File: src/rtl/ldpc_dec_pkg.sv
// Shared types, defaults and width helpers for the QC-LDPC decoder control slice.
package ldpc_dec_pkg;

  localparam int DEF_PCM_COLN     = 72;
  localparam int DEF_PCM_ROWN     = 8;
  localparam int DEF_BLK_SIZE     = 96;
  localparam int DEF_MAX_ITER_LIM = 32;
  localparam int DEF_PIPE_DLY     = 5;

  // Never returns less than 1 so degenerate sizes still yield a legal vector.
  function automatic int clog2(input int n);
    int r;
    r = 0;
    while ((1 << r) < n) r++;
    return (r < 1) ? 1 : r;
  endfunction

  localparam int DEF_COL_W  = clog2(DEF_PCM_COLN);
  localparam int DEF_ITER_W = clog2(DEF_MAX_ITER_LIM + 1);

  typedef enum logic [2:0] {
    ST_IDLE,
    ST_LOAD,
    ST_ITER,
    ST_DRAIN,
    ST_WAIT_SYN,
    ST_OUT
  } sched_state_t;

endpackage

File: src/rtl/ldpc_pipe_dly.sv
// WIDTH x DEPTH register shift line with asynchronous active-high clear.
module ldpc_pipe_dly #(
  parameter int WIDTH = 8,
  parameter int DEPTH = 1
) (
  input  logic             clk,
  input  logic             rst,
  input  logic [WIDTH-1:0] d,
  output logic [WIDTH-1:0] q
);

  logic [WIDTH-1:0] stg [DEPTH];

  always_ff @(posedge clk or posedge rst) begin
    if (rst) begin
      for (int i = 0; i < DEPTH; i++) stg[i] <= '0;
    end else begin
      stg[0] <= d;
      for (int i = 1; i < DEPTH; i++) stg[i] <= stg[i-1];
    end
  end

  assign q = stg[DEPTH-1];

endmodule

File: src/rtl/ldpc_sched_ctrl.sv
// Schedule controller for the column-layered QC-LDPC decoder: intake, sweeps, termination, readout.
// Build option: define LDPC_SCHED_EARLY_TERM_EN to let a good syndrome end the ITER phase early.
//
// state    | meaning
// ---------+--------------------------------------------------------------
// IDLE     | waiting for first LLR beat (column 0); latches iteration limit
// LOAD     | iteration 0: LLR intake, column advances on accepted beats
// ITER     | free-running sweeps, one column per cycle
// DRAIN    | strobes stopped; waits PIPE_DLY cycles for cn_s pipe to empty
// WAIT_SYN | waits for the syndrome of the final sweep
// OUT      | hard-decision readout with backpressure
module ldpc_sched_ctrl #(
  parameter int PCM_COLN     = ldpc_dec_pkg::DEF_PCM_COLN,
  parameter int MAX_ITER_LIM = ldpc_dec_pkg::DEF_MAX_ITER_LIM,
  parameter int PIPE_DLY     = ldpc_dec_pkg::DEF_PIPE_DLY,
  parameter int COL_W        = ldpc_dec_pkg::clog2(PCM_COLN),
  parameter int ITER_W       = ldpc_dec_pkg::clog2(MAX_ITER_LIM + 1)
) (
  input  logic              clk,
  input  logic              rst,
  input  logic [ITER_W-1:0] i_max_iter,
  input  logic              i_in_valid,
  output logic              o_in_ready,
  output logic              o_llr_we,
  output logic [COL_W-1:0]  o_col_addr,
  output logic              o_first_iter,
  output logic              o_cns_vld,
  output logic [COL_W-1:0]  o_cns_col,
  input  logic              i_syn_vld,
  input  logic              i_syn_ok,
  output logic              o_out_valid,
  input  logic              i_out_ready,
  output logic [COL_W-1:0]  o_out_addr,
  output logic              o_out_last,
  output logic              o_done,
  output logic              o_pass,
  output logic [ITER_W-1:0] o_iter_used
);

  import ldpc_dec_pkg::*;

  localparam int DLY_W = clog2(PIPE_DLY + 1);
  localparam logic [COL_W-1:0]  COL_LAST  = COL_W'(PCM_COLN - 1);
  localparam logic [ITER_W-1:0] LIM_MAX   = ITER_W'(MAX_ITER_LIM);
  localparam logic [ITER_W-1:0] ITER_ONE  = ITER_W'(1);
  localparam logic [DLY_W-1:0]  DCNT_INIT = DLY_W'(PIPE_DLY - 1);

  sched_state_t      state;
  logic [ITER_W-1:0] iter;
  logic [ITER_W-1:0] lim;
  logic [ITER_W-1:0] lim_in;
  logic [ITER_W-1:0] lim_eff;
  logic [DLY_W-1:0]  dcnt;
  logic              early;
  logic              beat_acc;
  logic              syn_term;
  logic              strobe;
  logic [COL_W:0]    dly_q;

  assign beat_acc = i_in_valid && o_in_ready;
  assign o_llr_we = beat_acc;

`ifdef LDPC_SCHED_EARLY_TERM_EN
  assign syn_term = (state == ST_ITER) && i_syn_vld && i_syn_ok;
`else
  assign syn_term = 1'b0;
`endif

  // o_in_ready is only high in IDLE/LOAD, so beat_acc already covers intake.
  assign strobe = beat_acc || ((state == ST_ITER) && !syn_term);

  always_comb begin
    lim_in = i_max_iter;
    if (i_max_iter == '0)
      lim_in = ITER_ONE;
    else if (i_max_iter > LIM_MAX)
      lim_in = LIM_MAX;
  end

  // A single-column frame finishes intake on the IDLE beat, before lim is registered.
  assign lim_eff = (state == ST_IDLE) ? lim_in : lim;

  ldpc_pipe_dly #(
    .WIDTH (COL_W + 1),
    .DEPTH (PIPE_DLY)
  ) u_cns_dly (
    .clk (clk),
    .rst (rst),
    .d   ({strobe, o_col_addr}),
    .q   (dly_q)
  );

  assign o_cns_vld = dly_q[COL_W];
  assign o_cns_col = dly_q[COL_W-1:0];

  always_ff @(posedge clk or posedge rst) begin
    if (rst) begin
      state        <= ST_IDLE;
      o_in_ready   <= 1'b1;
      o_col_addr   <= '0;
      o_first_iter <= 1'b0;
      iter         <= '0;
      lim          <= '0;
      dcnt         <= '0;
      early        <= 1'b0;
      o_out_valid  <= 1'b0;
      o_out_addr   <= '0;
      o_out_last   <= 1'b0;
      o_done       <= 1'b0;
      o_pass       <= 1'b0;
      o_iter_used  <= '0;
    end else begin
      o_done <= 1'b0;
      case (state)
        ST_IDLE, ST_LOAD: begin
          if (beat_acc) begin
            if (state == ST_IDLE) begin
              lim         <= lim_in;
              iter        <= '0;
              early       <= 1'b0;
              o_pass      <= 1'b0;
              o_iter_used <= '0;
            end
            if (o_col_addr == COL_LAST) begin
              o_col_addr   <= '0;
              iter         <= ITER_ONE;
              o_in_ready   <= 1'b0;
              o_first_iter <= 1'b0;
              if (lim_eff > ITER_ONE) begin
                state <= ST_ITER;
              end else begin
                state <= ST_DRAIN;
                dcnt  <= DCNT_INIT;
              end
            end else begin
              o_col_addr   <= o_col_addr + COL_W'(1);
              o_first_iter <= 1'b1;
              state        <= ST_LOAD;
            end
          end
        end

        ST_ITER: begin
          // Termination outranks the wrap so o_iter_used counts only completed sweeps.
          if (syn_term) begin
            o_pass      <= 1'b1;
            o_iter_used <= iter;
            early       <= 1'b1;
            o_col_addr  <= '0;
            state       <= ST_DRAIN;
            dcnt        <= DCNT_INIT;
          end else if (o_col_addr == COL_LAST) begin
            o_col_addr <= '0;
            iter       <= iter + ITER_ONE;
            if (iter == lim - ITER_ONE) begin
              state <= ST_DRAIN;
              dcnt  <= DCNT_INIT;
            end
          end else begin
            o_col_addr <= o_col_addr + COL_W'(1);
          end
        end

        ST_DRAIN: begin
          if (dcnt == '0) begin
            if (early) begin
              state       <= ST_OUT;
              o_done      <= 1'b1;
              o_out_valid <= 1'b1;
              o_out_addr  <= '0;
              o_out_last  <= (COL_LAST == '0);
            end else begin
              state <= ST_WAIT_SYN;
            end
          end else begin
            dcnt <= dcnt - DLY_W'(1);
          end
        end

        ST_WAIT_SYN: begin
          if (i_syn_vld) begin
            o_pass      <= i_syn_ok;
            o_iter_used <= lim;
            state       <= ST_OUT;
            o_done      <= 1'b1;
            o_out_valid <= 1'b1;
            o_out_addr  <= '0;
            o_out_last  <= (COL_LAST == '0);
          end
        end

        ST_OUT: begin
          if (i_out_ready) begin
            if (o_out_last) begin
              state       <= ST_IDLE;
              o_out_valid <= 1'b0;
              o_out_last  <= 1'b0;
              o_out_addr  <= '0;
              o_in_ready  <= 1'b1;
            end else begin
              o_out_addr <= o_out_addr + COL_W'(1);
              o_out_last <= ((o_out_addr + COL_W'(1)) == COL_LAST);
            end
          end
        end

        default: state <= ST_IDLE;
      endcase
    end
  end

endmodule
File: config.mk
export PLATFORM = asap7
export DESIGN_NAME = ldpc_sched_ctrl
export DESIGN_NICKNAME = d
export VERILOG_FILES = /design/src/rtl/ldpc_dec_pkg.sv /design/src/rtl/ldpc_pipe_dly.sv /design/src/rtl/ldpc_sched_ctrl.sv
export SDC_FILE = /design/constraint.sdc
export NUM_CORES = 1
export LEC_CHECK = 0
export BUFFER_PORTS_ARGS = -buffer_cell BUFx2_ASAP7_75t_R
export CORE_MARGIN = 1.2
export CORE_UTILIZATION = 45
export CORNER = BC
export DETAILED_ROUTE_END_ITERATION = 8
export PLACE_DENSITY = 0.7
export SETUP_SLACK_MARGIN = 20.0
export SKIP_LAST_GASP = 1
export SLEW_MARGIN = 20
export SYNTH_ARGS = -nofsm -noshare
export SYNTH_HDL_FRONTEND = slang
export SYNTH_HIERARCHICAL = 1
export SYNTH_MINIMUM_KEEP_SIZE = 0
export SYNTH_SLANG_ARGS = --single-unit
File: constraint.sdc
# times in ps, capacitances in fF
create_clock -name clk -period 270 [get_ports clk]
set_input_delay 27 -clock clk [delete_from_list [all_inputs] [get_ports clk]]
set_output_delay 27 -clock clk [all_outputs]
set_load 1 [all_outputs]
==> results of run 1 <==
cell type report:
cell class | instances | area, µm²
flip-flops and latches | 84 | 31.8
clock buffers | 10 | 1.15
inverters | 91 | 5.18
fillers | 667 | 55.8
well taps | 82 | 2.39
tie cells | 84 | 3.67
multi-input cells | 183 | 19.6
clock inverters | 6 | 1.02
repair buffers | 58 | 4.33
per-stage QoR:
step	util (%)	hold slack (ps)	power (mW)
2_1_floorplan	-	21.9	0.344
3_3_place_gp	53.3	34.3	0.351
3_5_place_dp	53.3	34.6	0.351
4_1_cts	55.3	0.0198	0.650
5_1_grt	55.4	0.238	0.665
6_report	55.4	1.27	0.644
tightest hold or removal path, cell delays in order:
cell and delay (ps):
BUFx2 10, INVx1 5, AO21x1 14, OAI22x1 7
synth_stat cells (8+ instances only):
cell,n
AO21x1,24
BUFx2,17
OA21x2,12
DFFASRHQNx1,84
AND4x1,9
AND3x1,17
NAND2x1,18
INVx1,50
INVx3,41
AND2x2,14
OR3x1,17
XNOR2x2,10
NOR2x1,8
sequential cells by signal (all words and copies together), names as in the netlist:
| register | cells |
|---|---|
| o_out_valid | 1 |
| o_in_ready | 1 |
| iter | 6 |
| o_col_addr | 7 |
| o_first_iter | 1 |
| state | 3 |
| o_out_last | 1 |
| u_cns_dly/q | 8 |
| o_out_addr | 7 |
| dcnt | 3 |
| o_done | 1 |
| o_pass | 1 |
| o_iter_used | 6 |
| lim | 6 |
| u_cns_dly/stg | 32 |
layer usage:
| metal | track usage (%) | up-vias | routed length, µm |
|---|---|---|---|
| M1 | - | 1387 | - |
| M7 | 0 | - | 0 |
| M5 | 2.25 | 0 | 27 |
| M2 | 13.4 | 2006 | 356 |
| M3 | 11.9 | 166 | 460 |
| M4 | 1.71 | 29 | 68 |
| M6 | 0 | 0 | 0 |
kinds of logic (layout without fill, tap and decap cells):
| family | Yosys count | count (layout) | share of synthesized area (%) |
|---|---|---|---|
| AO/OA/AOI/OAI | 69 | 69 | 13.9 |
| other | 2 | 84 | 0.151 |
| AND/OR/NAND/NOR | 100 | 100 | 16.0 |
| flip-flops | 84 | 84 | 54.9 |
| adder cells (fa/ha/maj) | 1 | 1 | 0.226 |
| XOR/XNOR | 13 | 13 | 3.62 |
| buffers and inverters | 109 | 165 | 11.2 |
timing repair:
| item | 4_1_cts | 5_1_grt |
|---|---|---|
| gates resized for setup | 0 | 1 |
| hold buffers | 4 | 1 |
| endpoints found under the hold margin | 43 | 1 |
| endpoints found under the setup margin | 0 | 1 |
power by group through the flow:
stage / Sequential (mW) / Clock (mW) / Combinational (mW)
after floorplan: 0.324 / 0 / 0.0197
after global placement: 0.324 / 0 / 0.0271
after detailed placement: 0.324 / 0 / 0.0274
after CTS: 0.313 / 0.308 / 0.0287
after global routing: 0.313 / 0.321 / 0.0316
final: 0.313 / 0.302 / 0.0292
how the worst max path moves through the flow:
stage                     slack [ps]  cells past startpoint      end
after floorplan                   25                      7  iter[5]
after CTS                         23                      6  iter[5]
after global routing              26                      6  iter[5]
after global placement            30                      6  iter[5]
after detailed placement          28                      6  iter[5]
final                             29                      6  iter[5]
==> summary.txt, run 1 <==
Outcome = complete, no violations
IO Count = 47
Yosys top cell area share = 54.9%
GPL Wtd Cong = 0.532
Final ANT Viol Nets = 0
#FFs+latches synth = 84
Most frequent cells in the layout = DFFASRHQNx1 (84), TIEHIx1 (84), BUFx2 (51), INVx1 (50), INVx3 (42)
CP max stage delay = 53 ps
Max_slew headroom = 66.7%
Worst-Margin Slew = 107 ps
Vias per cell = 6.00
Sw Ratio = 31.5%
Layout Area Growth over Synthesis = 19.3%
Final Cell Area = 69.2 µm²
Min-Delay Path Class = in2reg
Required @ worst endpoint = 304 ps
R2r setup slk = 29 ps
Postcts setup bufs = 0
DP Area = 66.6 µm²
Max Slew Vio Count = 0
DRC violations left = 0
Core area = 125 µm²
Seq/Total Area, Yosys = 54.9%
Reg2reg start = o_col_addr[0]
GR Overflow Total = 0
Power Dens Cells = 9310 mW/mm²
Buf+Inv Stages, Crit Path = 0
Dpl ws = 28.3 ps
Routed wire length = 912 µm
RSZ-0062 raised after global routing = false
Nets@finish = 523
Net Sw Power = 0.203 mW
Main synth FF type = DFFASRHQNx1
Antenna Cells = 0
Number of global-route vias before repair = 3324
Final setup viols = 0
CP Capture Type = register
Combinational Power Share = 4.5%
Final Cycle Share = 89.3%
Num rows = 41
Die Width = 13.8 µm
Vias = 3588
Worst setup path class = reg2reg
Root Buffer = BUFx4
Leakage = 37.1 nW
Reg clk slew, reported paths = 20 ps
CP Cell Sequence = OR3x2, OR4x1, AO221x2, OR4x1, XOR2x2, AND2x4
Final hold vios = 0
Worst EP arrival = 275 ps
Hold Crit Start = i_max_iter[0]
DP Cell Count = 577
Share of layout cells above drive strength 1 = 32.8%
Syn Area/Cell = 0.153 µm²
Worst Setup SP = o_col_addr[0]
First-pass GRT wire length = 1500 µm
Clock group share of total power = 46.8%
Worst r2r path cells = 6
Die footprint = 189 µm²
Post-DP HPWL = 690 µm
Post-layout min period = 241 ps
Drt initial violations = 93
Final TNS setup = 0 ps
Worst r2r dst = iter[5]
DRT Pass-1 Iters = 3
Maximum VDD drop = 5.24 mV
Post-synthesis cell type count = 36
Fmax = 4.15 GHz
WHS Endpoint = lim[0]
Clock latency on the worst-skew pair = 48 ps
Max Cap Viol = 0
Final Skew = 3.07 ps
CTS Sinks = 84
Gate Count Post-Synth = 378
Final cell count without fillers = 598
Most common cell on crit path = OR4x1
CTS buffer count = 9
Pin count of the biggest net entering global routing = 45
Clock Path Buffers = 2
Synth area leader = DFFASRHQNx1
Initial Util = 46.4%
H-tree depth = 3
Synth Warn # = 33
CP max FO = 8
Largest cells by area after synthesis = DFFASRHQNx1 (55%), INVx3 (5.2%), INVx1 (3.8%)
Wirelength per Cell = 1.53 µm
Hold path cells = 4
CP max-delay cell = DFFASRHQNx1
Post-synth ARST share = 100%
Reg power frac = 48.6%
GRT Total Usage = 5.96%
CTS tree = built
Critical path startpoint category = register
Cell Area, Synth = 58.0 µm²
Port buffer count = 46
Critical path's top delay family = simple AND/OR/NAND/NOR gates
Int Power = 0.441 mW
Setup WS post-layout = 29.0 ps
Die Y-Extent = 13.8 µm
Power figures use the tool's default switching activity.
==> inputs of run 2 (changes only) <==
--- a/config.mk
+++ b/config.mk
@@ -11,6 +11,7 @@
 export CORNER = BC
 export DETAILED_ROUTE_END_ITERATION = 8
 export PLACE_DENSITY = 0.7
+export RECOVER_POWER = 25
 export SETUP_SLACK_MARGIN = 20.0
 export SKIP_LAST_GASP = 1
 export SLEW_MARGIN = 20
==> run 2 against run 1 <==
  * Worst setup slack stayed put
  * Combinational power is 1% lower
  * Final cell count stayed put
  * Via count stayed put
  * Clock skew stayed put
  * Non-clock buffer count stayed put
  * Global-route usage stayed put
  * Register-to-register slack hardly changed
  * Cell area hardly changed
  * Die area stayed put
  * Largest power group unchanged
==> summary.txt, run 2 (same netlist as run 1, synthesis figures left out) <==
Outcome = complete, no violations
Max_slew headroom = 27.0%
GPL Wtd Cong = 0.532
Min-Delay Path Class = in2reg
CP Cell Sequence = OR3x2, OR4x1, AO221x2, OR4x1, XOR2x2, AND2x4
Routed wire length = 912 µm
Critical path's top delay family = simple AND/OR/NAND/NOR gates
Die Width = 13.8 µm
Pin count of the biggest net entering global routing = 45
GR Overflow Total = 0
Worst-Margin Slew = 234 ps
DRT Pass-1 Iters = 3
Final Cycle Share = 89.3%
Reg clk slew, reported paths = 20 ps
Drt initial violations = 93
Required @ worst endpoint = 304 ps
First-pass GRT wire length = 1500 µm
Max reg flops = 32
Most common cell on crit path = OR4x1
Final Power = 0.644 mW
Port buffer count = 46
DRC violations left = 0
GRT Total Usage = 5.96%
Vias per cell = 6.00
Clock Path Buffers = 2
Final TNS setup = 0 ps
Final Skew = 3.07 ps
Core area = 125 µm²
CTS Sinks = 84
CP max-delay cell = DFFASRHQNx1
Postcts setup bufs = 0
Share of layout cells above drive strength 1 = 32.6%
Final ANT Viol Nets = 0
Worst setup path class = reg2reg
RSZ-0062 raised after global routing = false
Die Y-Extent = 13.8 µm
Post-DP HPWL = 690 µm
Antenna Cells = 0
Post-layout min period = 241 ps
Final setup viols = 0
Most frequent cells in the layout = DFFASRHQNx1 (84), TIEHIx1 (84), BUFx2 (52), INVx1 (51), INVx3 (41)
DP Area = 66.6 µm²
Clock latency on the worst-skew pair = 48 ps
Power Dens Cells = 9320 mW/mm²
Worst EP arrival = 275 ps
Vias = 3588
Critical path startpoint category = register
Root Buffer = BUFx4
Final Cell Area = 69.1 µm²
Die footprint = 189 µm²
CTS tree = built
CP Capture Type = register
CP max FO = 8
Max Cap Viol = 0
Max Slew Vio Count = 0
Wirelength per Cell = 1.53 µm
IO Count = 47
Initial Util = 46.4%
Leakage = 37.0 nW
CTS buffer count = 9
Nets@finish = 523
Maximum VDD drop = 5.25 mV
Num rows = 41
Fmax = 4.15 GHz
Final hold vios = 0
Layout Area Growth over Synthesis = 19.2%
CP max stage delay = 53 ps
Number of global-route vias before repair = 3324
Largest Register = u_cns_dly/stg
Buf+Inv Stages, Crit Path = 0
H-tree depth = 3
[run 2: worst paths after layout]
| kind | depth (start not counted) | slack (ps) | to | startpoint |
|---|---|---|---|---|
| min in group asynchronous | 4 | 36 | o_col_addr[5] | rst |
| max in group asynchronous | 4 | 177 | o_in_ready | rst |
| max reg2reg | 6 | 29 | iter[5] | o_col_addr[0] |
| min | 4 | 1 | lim[0] | i_max_iter[0] |
| min reg2reg | 1 | 32 | u_cns_dly/q[4] | u_cns_dly/stg[12] |
| max | 6 | 29 | iter[5] | o_col_addr[0] |
[run 2: timing repair]
| action | in CTS | in global routing |
|---|---|---|
| setup endpoints to repair | 0 | 1 |
| hold buffers | 4 | 1 |
| resized for setup | 0 | 1 |
| hold endpoints to repair | 43 | 1 |
[run 2: layout make-up]
cell class	count	area (µm²)
repair buffers	58	4.32
multi-input cells	183	19.6
tie cells	84	3.67
clock inverters	6	1.02
well taps	82	2.39
fillers	667	55.8
inverters	91	5.15
clock buffers	10	1.15
flip-flops and latches	84	31.8
[run 2: worst reg2reg max path, delay by kind of cell, from the launching register on]
kind	cells	stage delay, ps
DFF	1	53
AOI/OAI and AO/OA	1	36
and+or+nand+nor	4	112
xor gates and xnor gates	1	27
[run 2: through the flow]
| stage | hold slack (ps) | cells | setup WS (ps) | utilization, % |
|---|---|---|---|---|
| 2_1_floorplan | 21.9 | 460 | 24.6 | - |
| 3_3_place_gp | 34.3 | 577 | 30.2 | 53.3 |
| 3_5_place_dp | 34.6 | 577 | 28.3 | 53.3 |
| 4_1_cts | 0.0198 | 597 | 23.5 | 55.3 |
| 5_1_grt | 0.238 | 598 | 25.5 | 55.3 |
| 6_report | 1.27 | 598 | 29.0 | 55.3 |
[run 2: per-layer routing]
metal / wire length (µm) / part of all wire, % / track usage [%]
M2: 356 / 39 / 13.4
M3: 460 / 50 / 11.9
M4: 68 / 7.5 / 1.71
M5: 27 / 3.0 / 2.25
M6: 0 / 0 / 0
M7: 0 / 0 / 0
[run 2: where the power goes]
| part | internal [mW] | switching [mW] |
|---|---|---|
| registers | 0.314 | 0 |
| clock network | 0.123 | 0.179 |
| logic | 0.00491 | 0.0239 |
| total | 0.442 | 0.203 |
